**config.mk**
```make
export PLATFORM = ihp-sg13g2
export DESIGN_NAME = int_ctrl_wb
export DESIGN_NICKNAME = d
export VERILOG_FILES = /design/src/rtl/int_ctrl_pkg.sv /design/src/rtl/int_trigger.sv /design/src/rtl/int_ctrl_wb.sv
export SDC_FILE = /design/constraint.sdc
export NUM_CORES = 1
export LEC_CHECK = 0
export ABC_AREA = 1
export BUFFER_PORTS_ARGS = -buffer_cell sg13g2_buf_4
export CORE_ASPECT_RATIO = 1.4
export CORE_MARGIN = 30
export CORE_UTILIZATION = 55
export CTS_BUF_LIST = sg13g2_buf_8
export CTS_CLUSTER_SIZE = 5
export DETAILED_ROUTE_END_ITERATION = 6
export GPL_TIMING_DRIVEN = 0
export PLACE_DENSITY = 0.91
export SYNTH_ARGS = -nofsm -noshare
export SYNTH_HDL_FRONTEND = slang
export SYNTH_HIERARCHICAL = 1
export SYNTH_SLANG_ARGS = --single-unit
```
**constraint.sdc**
```tcl
create_clock -name clk -period 1.7 [get_ports clk]
set_input_delay 0.34 -clock clk [delete_from_list [all_inputs] [get_ports clk]]
set_output_delay 0.34 -clock clk [all_outputs]
set_load 0.02 [all_outputs]
```
**src/rtl/int_ctrl_pkg.sv**
```systemverilog
// Shared types and default register map for the external-interrupt controller.
package int_ctrl_pkg;

    typedef enum logic [1:0] {
        RISING  = 2'b00,
        FALLING = 2'b01,
        BOTH    = 2'b10,
        LEVEL   = 2'b11
    } int_mode_t;

    localparam int DEF_ADDR_PENDING = 'h20;
    localparam int DEF_ADDR_ENABLE  = 'h21;
    localparam int DEF_ADDR_MODE    = 'h22;
    localparam int DEF_ADDR_CLAIM   = 'h23;

    localparam int CLAIM_VALID_BIT  = 31;

endpackage

```
**src/rtl/int_trigger.sv**
```systemverilog
// Per-channel input synchronizer plus mode-selected event detector.
module int_trigger
    import int_ctrl_pkg::*;
#(
    parameter int SYNC_STAGES = 2
) (
    input  logic       clk,
    input  logic       reset,
    input  logic       sync_reset,
    input  logic       int_i,
    input  logic [1:0] mode_i,
    output logic       event_o
);

    logic [SYNC_STAGES-1:0] sync_q;
    logic                   s_d1_q;
    logic                   s;

    assign s = sync_q[SYNC_STAGES-1];

    always_ff @(posedge clk or posedge reset) begin
        if (reset) begin
            sync_q <= '0;
            s_d1_q <= 1'b0;
        end else if (sync_reset) begin
            sync_q <= '0;
            s_d1_q <= 1'b0;
        end else begin
            sync_q <= {sync_q[SYNC_STAGES-2:0], int_i};
            s_d1_q <= s;
        end
    end

    // s_d1 tracks regardless of mode, so a mode change alone never fires.
    always_comb begin
        event_o = 1'b0;
        case (int_mode_t'(mode_i))
            RISING:  event_o = s & ~s_d1_q;
            FALLING: event_o = ~s & s_d1_q;
            BOTH:    event_o = s ^ s_d1_q;
            LEVEL:   event_o = s;
            default: event_o = 1'b0;
        endcase
    end

endmodule

```
**src/rtl/int_ctrl_wb.sv**
```systemverilog
// External-interrupt controller on the Wishbone dual-port register bus:
// pending/enable/mode registers, priority claim and the int_gen request.
module int_ctrl_wb
    import int_ctrl_pkg::*;
#(
    parameter int NUM_CH           = 8,
    parameter int SYNC_STAGES      = 2,
    parameter int ADDR_BITS        = 12,
    parameter int XLEN             = 32,
    parameter int REG_ADDR_PENDING = DEF_ADDR_PENDING,
    parameter int REG_ADDR_ENABLE  = DEF_ADDR_ENABLE,
    parameter int REG_ADDR_MODE    = DEF_ADDR_MODE,
    parameter int REG_ADDR_CLAIM   = DEF_ADDR_CLAIM,
    parameter bit CLAIM_ON_READ    = 1'b0
) (
    input  logic                 clk,
    input  logic                 reset,
    input  logic                 sync_reset,
    input  logic [NUM_CH-1:0]    INTx,
    input  logic                 clear_ext_int,
    input  logic                 WB_RD_STB_I,
    input  logic [ADDR_BITS-1:0] WB_RD_ADR_I,
    output logic [XLEN-1:0]      WB_RD_DAT_O,
    output logic                 WB_RD_ACK_O,
    input  logic                 WB_WR_STB_I,
    input  logic                 WB_WR_WE_I,
    input  logic [XLEN/8-1:0]    WB_WR_SEL_I,
    input  logic [ADDR_BITS-1:0] WB_WR_ADR_I,
    input  logic [XLEN-1:0]      WB_WR_DAT_I,
    output logic                 WB_WR_ACK_O,
    output logic                 int_gen
);

    logic [NUM_CH-1:0]   pending_q, pending_d;
    logic [NUM_CH-1:0]   enable_q, enable_d;
    logic [2*NUM_CH-1:0] mode_q, mode_d;
    logic [NUM_CH-1:0]   trig_evt, pend_en, clr_mask, claim_clr;
    logic [XLEN-1:0]     wr_mask, wr_data, rd_dat_q, rd_dat_d, claim_word;
    logic                int_gen_q, rd_ack_q, wr_ack_q;
    logic                claim_valid;
    logic [4:0]          claim_idx;
    logic                wr_pend, wr_en, wr_mode, rd_claim;
    logic                unused_ok;

    for (genvar g = 0; g < NUM_CH; g++) begin : g_trig
        int_trigger #(.SYNC_STAGES(SYNC_STAGES)) u_trig (
            .clk        (clk),
            .reset      (reset),
            .sync_reset (sync_reset),
            .int_i      (INTx[g]),
            .mode_i     (mode_q[2*g +: 2]),
            .event_o    (trig_evt[g])
        );
    end

    assign wr_pend  = WB_WR_WE_I && (WB_WR_ADR_I == ADDR_BITS'(REG_ADDR_PENDING));
    assign wr_en    = WB_WR_WE_I && (WB_WR_ADR_I == ADDR_BITS'(REG_ADDR_ENABLE));
    assign wr_mode  = WB_WR_WE_I && (WB_WR_ADR_I == ADDR_BITS'(REG_ADDR_MODE));
    assign rd_claim = WB_RD_STB_I && (WB_RD_ADR_I == ADDR_BITS'(REG_ADDR_CLAIM));
    assign pend_en  = pending_q & enable_q;
    assign wr_data  = WB_WR_DAT_I & wr_mask;

    always_comb begin
        wr_mask = '0;
        for (int b = 0; b < XLEN/8; b++) wr_mask[8*b +: 8] = {8{WB_WR_SEL_I[b]}};
    end

    // Lowest index wins: scan downward so the last hit is the smallest.
    always_comb begin
        claim_valid = 1'b0;
        claim_idx   = '0;
        for (int i = NUM_CH-1; i >= 0; i--) begin
            if (pend_en[i]) begin
                claim_valid = 1'b1;
                claim_idx   = 5'(i);
            end
        end
        claim_word                  = '0;
        claim_word[CLAIM_VALID_BIT] = claim_valid;
        claim_word[4:0]             = claim_idx;
    end

    always_comb begin
        claim_clr = '0;
        if (CLAIM_ON_READ && rd_claim && claim_valid) claim_clr[claim_idx] = 1'b1;
        clr_mask = claim_clr;
        if (wr_pend)       clr_mask = clr_mask | wr_data[NUM_CH-1:0];
        if (clear_ext_int) clr_mask = '1;
        pending_d = (pending_q & ~clr_mask) | trig_evt;
        enable_d  = wr_en ? ((enable_q & ~wr_mask[NUM_CH-1:0]) | wr_data[NUM_CH-1:0]) : enable_q;
        mode_d    = wr_mode ? ((mode_q & ~wr_mask[2*NUM_CH-1:0]) | wr_data[2*NUM_CH-1:0]) : mode_q;
    end

    always_comb begin
        rd_dat_d = '0;
        if (WB_RD_STB_I) begin
            if (WB_RD_ADR_I == ADDR_BITS'(REG_ADDR_PENDING))     rd_dat_d[NUM_CH-1:0]   = pending_q;
            else if (WB_RD_ADR_I == ADDR_BITS'(REG_ADDR_ENABLE)) rd_dat_d[NUM_CH-1:0]   = enable_q;
            else if (WB_RD_ADR_I == ADDR_BITS'(REG_ADDR_MODE))   rd_dat_d[2*NUM_CH-1:0] = mode_q;
            else if (rd_claim)                                   rd_dat_d               = claim_word;
        end
    end

    always_ff @(posedge clk or posedge reset) begin
        if (reset) begin
            pending_q <= '0;
            enable_q  <= '0;
            mode_q    <= '0;
            rd_dat_q  <= '0;
            rd_ack_q  <= 1'b0;
            wr_ack_q  <= 1'b0;
            int_gen_q <= 1'b0;
        end else if (sync_reset) begin
            pending_q <= '0;
            enable_q  <= '0;
            mode_q    <= '0;
            rd_dat_q  <= '0;
            rd_ack_q  <= 1'b0;
            wr_ack_q  <= 1'b0;
            int_gen_q <= 1'b0;
        end else begin
            pending_q <= pending_d;
            enable_q  <= enable_d;
            mode_q    <= mode_d;
            rd_dat_q  <= rd_dat_d;
            rd_ack_q  <= WB_RD_STB_I;
            wr_ack_q  <= WB_WR_WE_I;
            int_gen_q <= |pend_en;
        end
    end

    assign WB_RD_DAT_O = rd_dat_q;
    assign WB_RD_ACK_O = rd_ack_q;
    assign WB_WR_ACK_O = wr_ack_q;
    assign int_gen     = int_gen_q;

    assign unused_ok = ^{WB_WR_STB_I, wr_mask, wr_data};

endmodule

```
==> results of run 1 <==
sequential cells by signal, summed over array words and instances, names as in the netlist:
signal                count
g_trig.u_trig/sync_q     16
WB_RD_ACK_O               1
int_gen                   1
mode_q                   16
g_trig.u_trig/s_d1_q      8
WB_WR_ACK_O               1
WB_RD_DAT_O              17
pending_q                 8
enable_q                  8
path summary, 6_finish.rpt:
check / start / end / slack (ps) / cells after the start
worst max-delay path: sync_reset / mode_q[7] / 360 / 8
worst min-delay path: g_trig[4].u_trig/sync_q[0] / g_trig[4].u_trig/sync_q[1] / 260 / 1
worst max register to register: pending_q[5] / WB_RD_DAT_O[1] / 790 / 8
worst min register to register: g_trig[4].u_trig/sync_q[0] / g_trig[4].u_trig/sync_q[1] / 260 / 1
max in group asynchronous: reset / WB_RD_DAT_O[1] / 410 / 6
min in group asynchronous: reset / g_trig[7].u_trig/sync_q[1] / 370 / 2
worst register-to-register path, delay by kind of cell (launching register included):
kind	cells	stage delay, ps
AO/OA/AOI/OAI	1	80
flip-flops	1	210
AND/OR/NAND/NOR	7	500
metal layers:
layer | part of all wire, % | wire (µm)
Metal2 | 55 | 8740
Metal3 | 36 | 5700
Metal4 | 9.6 | 1530
Metal5 | 0.24 | 39
stage by stage:
stage / util [%] / hold WS (ps) / setup TNS (ps) / setup WS (ps) / cells
final: 70.5 / 257 / 0 / 363 / 613
after detailed placement: 67.2 / 249 / 0 / 167 / 592
after global placement: 65.8 / 248 / -7580 / -154 / 567
after floorplan: - / 243 / 0 / 242 / 493
after global routing: 70.5 / 242 / 0 / 279 / 613
after CTS: 70.5 / 252 / 0 / 396 / 613
cell usage in the layout (no fill, tap or decap), types with 3 or more instances in the layout:
cell type,count
dfrbpq_1,76
buf_4,75
inv_1,54
o21ai_1,52
a22oi_1,8
nand2b_1,4
nor2_1,37
buf_8,18
nand2_2,46
nor3_1,8
nand2_1,43
buf_1,47
buf_2,3
nor2_2,13
nand3_1,29
nand4_1,4
tielo,15
a21oi_1,21
inv_4,25
nor2b_1,26
power groups by stage:
stage	logic, W	clock network, W	registers (W)
5_1_grt	0.000390	0.00127	0.00257
2_1_floorplan	0.000200	0	0.00257
3_5_place_dp	0.000349	0	0.00258
6_report	0.000357	0.00119	0.00256
3_3_place_gp	0.000315	0	0.00258
4_1_cts	0.000352	0.00120	0.00256
kinds of logic after synthesis:
kind of cell,after synthesis,share of synthesized area (%)
and+or+nand+nor,217,27.1
buffers and inverters,104,10.9
AOI/OAI and AO/OA,81,10.4
other,1,0.101
DFF,76,51.6
area by class of cell:
| class | count | area (µm²) |
|---|---|---|
| fillers | 580 | 3760 |
| flip-flops and latches | 76 | 3720 |
| multi-input cells | 298 | 2710 |
| repair buffers | 99 | 1260 |
| inverters | 77 | 559 |
| clock buffers | 17 | 401 |
| plain buffers | 27 | 225 |
| tie cells | 15 | 109 |
| clock inverters | 4 | 21.8 |
==> impl_metrics.env, run 1 <==
export IMPL_p_total_w=0.00411
export IMPL_final_nets=686
export IMPL_path_clk_slew_ps=30
export IMPL_antenna_found_initial=0
export IMPL_cp_start_kind="input port"
export IMPL_metal4_usage_pct=1.21
export IMPL_wl_mm=16.0
export IMPL_comb_power_share_pct=8.7
export IMPL_grt_max_degree=17
export IMPL_wl_per_cell_um=26.1
export IMPL_initial_core_util_pct=56.6
export IMPL_clock_fmax_mhz=748
export IMPL_synthToLayoutAreaGrowth_pct=24.6
export IMPL_synth_warnings=11
export IMPL_drv_fanout=1
export IMPL_post_route_period_util_pct=78.7
export IMPL_ys_flop_type="dfrbpq_1"
export IMPL_dp_hpwl_mm=13.3
export IMPL_design_core_area_um2=12800
export IMPL_rows=35
export IMPL_vias_per_cell=5.83
export IMPL_powerDensity_nw_per_um2=457
export IMPL_worst_pin_slew_ps=260
export IMPL_finClkSkew_ps=6.74
export IMPL_cts_max_path_buffers=2
export IMPL_avgSynthCellArea_um2=15.1
export IMPL_cts_repair_resized=0
export IMPL_post_cts_setup_buffers=0
export IMPL_cts_sinks=76
export IMPL_gr_total_overflow=0
export IMPL_swShare_pct=17.2
export IMPL_die_y_um=196
export IMPL_ys_top_cells_by_count="dfrbpq_1 (76), o21ai_1 (52), inv_1 (50)"
export IMPL_ys_types=27
export IMPL_drc_errors=0
export IMPL_seq_area_frac_synth_pct=51.6
export IMPL_insertedDiodeCount=0
export IMPL_grt_usage_pct=7.21
export IMPL_dpl_instance_area_um2=8580
export IMPL_crit_type="in -> reg"
export IMPL_cellLeakagePower_nw=304
export IMPL_die_w_um=157
export IMPL_hold_buffers=0
export IMPL_power_switching_w=0.000706
export IMPL_critPathBufInv=5
export IMPL_internal_power_w=0.00340
export IMPL_period_needed_ps=1340
export IMPL_grtUsagemetal3_pct=9.10
export IMPL_ys_ff_latch=76
export IMPL_cts_root_buffer="buf_8"
export IMPL_max_vdd_ir_drop_v=0.00460
export IMPL_cp_required_ps=1790
export IMPL_ctsHtreeMaxLevel=4
export IMPL_final_hold_viol_count=0
export IMPL_yosysTopAreaCell="dfrbpq_1"
export IMPL_endpoint_kind="flop"
export IMPL_metal2_usage_pct=19.7
export IMPL_rsz0062_at_grt="no"
export IMPL_grt_busiest_layer="Metal2"
export IMPL_relSlewSlack_pct=89.6
export IMPL_seqPwrFrac_pct=62.3
export IMPL_cp_top_family="buffers and inverters"
export IMPL_synth_top_area_share_pct=51.6
export IMPL_drt_iter0_drc=319
export IMPL_tap_cells=0
export IMPL_cts_made_buffers=17
export IMPL_crit_path_top_delay_cell="inv_1"
export IMPL_gp_congestion=0.524
export IMPL_synth_area_um2=7220
export IMPL_crit_path_frequent_cell="buf_1"
export IMPL_fin_area_um2=9000
export IMPL_cts_tree="built"
export IMPL_crit_chain="buf_4 -> buf_1 -> inv_1 -> nand2_2 -> buf_2 -> buf_1 -> nand3_1 -> o21ai_1"
export IMPL_ant_nets=0
export IMPL_worstSkewPairLatency_ps=220
export IMPL_drv_cap=0
export IMPL_violations="fanout limit"
export IMPL_dieArea_um2=30700
export IMPL_first_pass_iters=5
export IMPL_syn_inst=479
export IMPL_drv_slew=0
export IMPL_run_status="complete, but fails checks"
export IMPL_num_io_pins=110
export IMPL_port_buffers=74
export IMPL_synth_area_top_cells="dfrbpq_1 (52%), nand2_2 (6.9%), o21ai_1 (6.5%)"
export IMPL_grt_first_pass_wirelength_mm=24.1
export IMPL_p_clk_share_pct=29.0
export IMPL_drive_above_1_share_pct=30.0
export IMPL_vias=3575
export IMPL_grt_pass1_vias=3444
export IMPL_setup_viol=0
export IMPL_hp_class="reg -> reg"
export IMPL_worst_ep_arrival_time_ps=1430
export IMPL_cp_max_fo=8
export IMPL_max_stage_delay_ps=200
export IMPL_yosys_cell_count_top_type="dfrbpq_1"
(Power assumes the default switching activity.)
==> run 2: changes to the inputs <==
- clock period: 1.7 -> 1.3 ns (I/O delays scaled with it)
==> run 2 against run 1 <==
Critical endpoint unchanged. Final area increased by 0.10%. Critical path type unchanged. Largest power group unchanged. Setup slack got worse by 270 ps. Register-to-register slack got worse by 380 ps. The flow still finishes with violations (fanout limit). Highest routed layer unchanged. Non-clock buffer count unchanged. Global-route usage about the same.
==> impl_metrics.env, run 2 (synthesis results as in run 1) <==
export IMPL_run_status="complete, but fails checks"
export IMPL_violations="fanout limit"
export IMPL_gr_total_overflow=0
export IMPL_synthToLayoutAreaGrowth_pct=24.8
export IMPL_reg2regPathDepth=8
export IMPL_antenna_found_initial=0
export IMPL_hp_class="in -> reg"
export IMPL_grt_max_degree=17
export IMPL_stdcell_count=613
export IMPL_drive_above_1_share_pct=30.7
export IMPL_layout_commonest_cell="dfrbpq_1"
export IMPL_drt_iter0_drc=217
export IMPL_r2r_end="WB_RD_DAT_O[2]"
export IMPL_path_clk_slew_ps=30
export IMPL_grt_usage_pct=7.18
export IMPL_clock_fmax_mhz=827
export IMPL_vias_per_cell=5.86
export IMPL_vias=3590
export IMPL_num_io_pins=110
export IMPL_powerDensity_nw_per_um2=595
export IMPL_post_route_period_util_pct=93.0
export IMPL_max_vdd_ir_drop_v=0.00665
export IMPL_cp_top_family="buffers and inverters"
export IMPL_grt_pass1_vias=3459
export IMPL_initial_core_util_pct=56.6
export IMPL_cts_max_path_buffers=2
export IMPL_cts_root_buffer="buf_8"
export IMPL_crit_type="in -> reg"
export IMPL_post_cts_setup_buffers=0
export IMPL_critPathBufInv=5
export IMPL_period_needed_ps=1210
export IMPL_drv_cap=0
export IMPL_post_place_ws_ps=-209
export IMPL_largest_reg_flops=17
export IMPL_ant_nets=0
export IMPL_cts_sinks=76
export IMPL_rsz0062_at_grt="no"
export IMPL_wl_per_cell_um=26.0
export IMPL_endpoint_kind="flop"
export IMPL_rows=35
export IMPL_crit_chain="buf_4 -> buf_1 -> inv_1 -> nand2_2 -> buf_2 -> buf_2 -> nand3_1 -> o21ai_1"
export IMPL_r2r_slack_ps=410
export IMPL_port_buffers=74
export IMPL_grt_first_pass_wirelength_mm=24.2
export IMPL_worstSkewPairLatency_ps=220
export IMPL_worst_pin_slew_ps=251
export IMPL_ctsHtreeMaxLevel=4
export IMPL_tap_cells=0
export IMPL_setup_ws_ps=91.4
export IMPL_first_pass_iters=4
export IMPL_relSlewSlack_pct=90.0
export IMPL_num_fill_cells=562
export IMPL_drv_slew=0
export IMPL_final_hold_viol_count=0
export IMPL_drv_fanout=1
export IMPL_dp_hpwl_mm=13.3
export IMPL_max_stage_delay_ps=200
export IMPL_worst_ep_arrival_time_ps=1290
export IMPL_hold_end="g_trig[2].u_trig/sync_q[0]"
export IMPL_die_w_um=157
export IMPL_cp_max_fo=8
export IMPL_die_y_um=196
export IMPL_gp_congestion=0.509
export IMPL_cellLeakagePower_nw=309
export IMPL_design_core_area_um2=12800
export IMPL_cts_tree="built"
export IMPL_cp_start_kind="input port"
export IMPL_crit_path_top_delay_cell="inv_1"
export IMPL_crit_path_frequent_cell="buf_2"
export IMPL_place_inst=592
export IMPL_fin_util_pct=70.6
export IMPL_insertedDiodeCount=0
export IMPL_cts_made_buffers=17
export IMPL_cp_required_ps=1380
export IMPL_setup_viol=0
export IMPL_finClkSkew_ps=5.36
export IMPL_final_nets=686
export IMPL_drc_errors=0
export IMPL_r2r_start="pending_q[1]"
export IMPL_wl_mm=15.9
export IMPL_hp_start="INTx[2]"
export IMPL_min_delay_path_depth=2
export IMPL_dieArea_um2=30700
export IMPL_final_cell_mix="dfrbpq_1 (76), buf_4 (75), inv_1 (53)"
## run 2: layout make-up
| class | instances | area [µm²] | area share, % |
|---|---|---|---|
| tie cells | 15 | 109 | 1.21 |
| flip-flops and latches | 76 | 3720 | 41.3 |
| inverters | 77 | 561 | 6.22 |
| plain buffers | 27 | 225 | 2.50 |
| repair buffers | 99 | 1260 | 14.0 |
| multi-input cells | 298 | 2710 | 30.1 |
| clock buffers | 17 | 401 | 4.45 |
| clock inverters | 4 | 21.8 | 0.242 |
## run 2: per-layer routing
| layer | part of all wire (%) | routed length [µm] | track usage, % |
|---|---|---|---|
| Metal3 | 35 | 5630 | 8.98 |
| Metal4 | 9.5 | 1510 | 1.07 |
| Metal5 | 0.082 | 13 | 0 |
| Metal2 | 55 | 8790 | 19.9 |
## run 2: metrics by stage
stage | hold slack [ps] | instance area, µm² | power (W) | setup TNS, ps
final | 185 | 9010 | 0.00536 | 0
after global routing | 163 | 9010 | 0.00552 | 0
after CTS | 171 | 9000 | 0.00538 | 0
after detailed placement | 249 | 8580 | 0.00383 | -4130
after global placement | 248 | 8400 | 0.00378 | 0
after floorplan | 243 | 7320 | 0.00362 | 0
## run 2: power breakdown
group          internal, W  switching, W  total [W]
logic             0.000202      0.000267   0.000469
clock network     0.000958      0.000585    0.00154
registers          0.00329     0.0000584    0.00335
total              0.00445      0.000910    0.00536
## run 2: worst max path at each step
stage              startpoint        endpoint  slack, ps  depth (start not counted)
5_1_grt            sync_reset       mode_q[7]          8                          8
4_1_cts                 reset  WB_RD_DAT_O[2]         10                          7
3_5_place_dp            reset  WB_RD_DAT_O[1]       -210                          7
3_3_place_gp   WB_WR_ADR_I[6]       mode_q[2]         60                          9
2_1_floorplan  WB_RD_ADR_I[8]  WB_RD_DAT_O[2]        300                          9
6_report           sync_reset       mode_q[7]         90                          8
## run 2: repair_timing
action,in CTS,in global routing
gates resized for setup,1,2
setup endpoints to repair,1,10
hold buffers,0,0
==> run 3: changes to the inputs <==
- CORE_MARGIN: 30 -> 24
==> run 3 against run 2 <==
The flow still finishes with violations (fanout limit). Register-to-register slack is essentially flat. Critical path type unchanged. Total power grew 0.40%. Cell count is the same. Sequential share of layout area is essentially flat. Clock skew grew 1.1 ps. Die area shrank 13%. Largest power group unchanged. Sequential power is essentially flat. Fmax shrank 2.2%. First-iteration DRC count grew 11%.
==> impl_metrics.env, run 3 (synthesis results as in run 1) <==
export IMPL_synthToLayoutAreaGrowth_pct=24.7
export IMPL_drv_fanout=1
export IMPL_cts_repair_resized=0
export IMPL_grt_pass1_vias=3457
export IMPL_wl_metal3_mm=5.38
export IMPL_layout_commonest_cell="dfrbpq_1"
export IMPL_vias=3518
export IMPL_first_pass_iters=4
export IMPL_cts_root_buffer="buf_8"
export IMPL_worst_pin_slew_ps=238
export IMPL_hp_class="in -> reg"
export IMPL_gp_congestion=0.529
export IMPL_worst_ep_arrival_time_ps=1330
export IMPL_fin_setup_tns_ps=0
export IMPL_antenna_found_initial=0
export IMPL_regArea_um2=3720
export IMPL_cts_sinks=76
export IMPL_num_fill_cells=576
export IMPL_hold_buffers=0
export IMPL_dpl_instance_area_um2=8580
export IMPL_grt_max_degree=17
export IMPL_grt_first_pass_wirelength_mm=23.5
export IMPL_drive_above_1_share_pct=30.3
export IMPL_max_vdd_ir_drop_v=0.00868
export IMPL_relSlewSlack_pct=90.5
export IMPL_cp_max_fo=8
export IMPL_insertedDiodeCount=0
export IMPL_post_route_period_util_pct=95.0
export IMPL_post_cts_setup_buffers=0
export IMPL_cp_start_kind="input port"
export IMPL_num_io_pins=110
export IMPL_final_nets=686
export IMPL_crit_chain="buf_4 -> nor2_1 -> nand3b_1 -> nor2_1 -> nand3_1 -> nand2_2 -> buf_8 -> buf_1 -> nand3_1 -> o21ai_1"
export IMPL_tap_cells=0
export IMPL_setup_viol=0
export IMPL_drv_slew=0
export IMPL_dr_wl_metal4_mm=1.01
export IMPL_max_stage_delay_ps=180
export IMPL_cp_top_family="simple AND/OR/NAND/NOR gates"
export IMPL_drc_errors=0
export IMPL_crit_type="in -> reg"
export IMPL_die_y_um=184
export IMPL_final_cell_mix="dfrbpq_1 (76), buf_4 (75), inv_1 (52), o21ai_1 (52), buf_1 (47)"
export IMPL_largest_reg_flops=17
export IMPL_drt_iter0_drc=241
export IMPL_run_status="complete, but fails checks"
export IMPL_wl_mm=15.4
export IMPL_final_hold_viol_count=0
export IMPL_grt_usage_pct=8.09
export IMPL_port_buffers=74
export IMPL_clock_fmax_mhz=810
export IMPL_fin_area_um2=9000
export IMPL_violations="fanout limit"
export IMPL_initial_core_util_pct=56.6
export IMPL_rsz0062_at_grt="no"
export IMPL_cp_required_ps=1400
export IMPL_ctsHtreeMaxLevel=4
export IMPL_wl_per_cell_um=25.1
export IMPL_crit_path_top_delay_cell="buf_1"
export IMPL_period_needed_ps=1240
export IMPL_endpoint_kind="flop"
export IMPL_cts_max_path_buffers=2
export IMPL_ant_nets=0
export IMPL_multi_input_area_um2=2710
export IMPL_drv_cap=0
export IMPL_cts_tree="built"
export IMPL_die_w_um=145
export IMPL_gr_total_overflow=0
export IMPL_design_core_area_um2=12800
export IMPL_dp_hpwl_mm=12.7
export IMPL_path_clk_slew_ps=30
export IMPL_critPathBufInv=3
export IMPL_worstSkewPairLatency_ps=230
export IMPL_dieArea_um2=26600
export IMPL_cellLeakagePower_nw=305
export IMPL_vias_per_cell=5.74
export IMPL_rows=35
export IMPL_powerDensity_nw_per_um2=598
export IMPL_routedLengthmetal2_mm=8.97
export IMPL_fin_util_pct=70.5
export IMPL_cts_made_buffers=17
export IMPL_finClkSkew_ps=6.42
==> run 3: changes by cell type in the layout (fill, tap and decap cells not counted) <==
cell,delta
inv_2,+1
nor2_1,+1
buf_1,+2
nor2_2,-1
buf_2,-2
inv_1,-1
==> run 3: worst paths after layout <==
| check | slack, ps | to | depth (start not counted) | startpoint |
|---|---|---|---|---|
| worst min register to register | 250 | g_trig[4].u_trig/sync_q[1] | 1 | g_trig[4].u_trig/sync_q[0] |
| worst max register to register | 410 | WB_RD_DAT_O[1] | 8 | pending_q[7] |
| max in group asynchronous | 130 | WB_RD_DAT_O[2] | 6 | reset |
| worst max-delay path | 60 | enable_q[0] | 10 | WB_WR_ADR_I[6] |
| min in group asynchronous | 280 | g_trig[7].u_trig/sync_q[0] | 2 | reset |
| worst min-delay path | 180 | g_trig[7].u_trig/sync_q[0] | 2 | INTx[7] |
==> run 3: per-layer routing <==
metal	GRT usage [%]	part of all wire [%]
Metal4	0.537	6.6
Metal5	0	0.0065
Metal2	23.3	58
Metal3	10.3	35
==> run 3: through the flow <==
stage / hold slack (ps) / total power [W] / cells / setup slack (ps)
finish: 184 / 0.00538 / 613 / 64.8
CTS: 174 / 0.00539 / 613 / 85.6
global placement: 249 / 0.00378 / 567 / 62.2
detailed placement: 250 / 0.00383 / 592 / -149
global route: 161 / 0.00554 / 613 / 1.74
floorplan: 243 / 0.00362 / 493 / 300
==> run 3: layout make-up <==
class / instances / share of cell area (%)
inverter: 77 / 6.25
tie: 15 / 1.21
clock buffer: 17 / 4.45
sequential: 76 / 41.3
multi-input combinational: 298 / 30.1
clock inverter: 4 / 0.242
buffer: 27 / 2.50
timing repair buffer: 99 / 13.9
==> run 3: power by group <==
part | internal, W | switching [W]
Combinational | 0.000201 | 0.000266
Sequential | 0.00329 | 0.0000587
Clock | 0.000959 | 0.000607
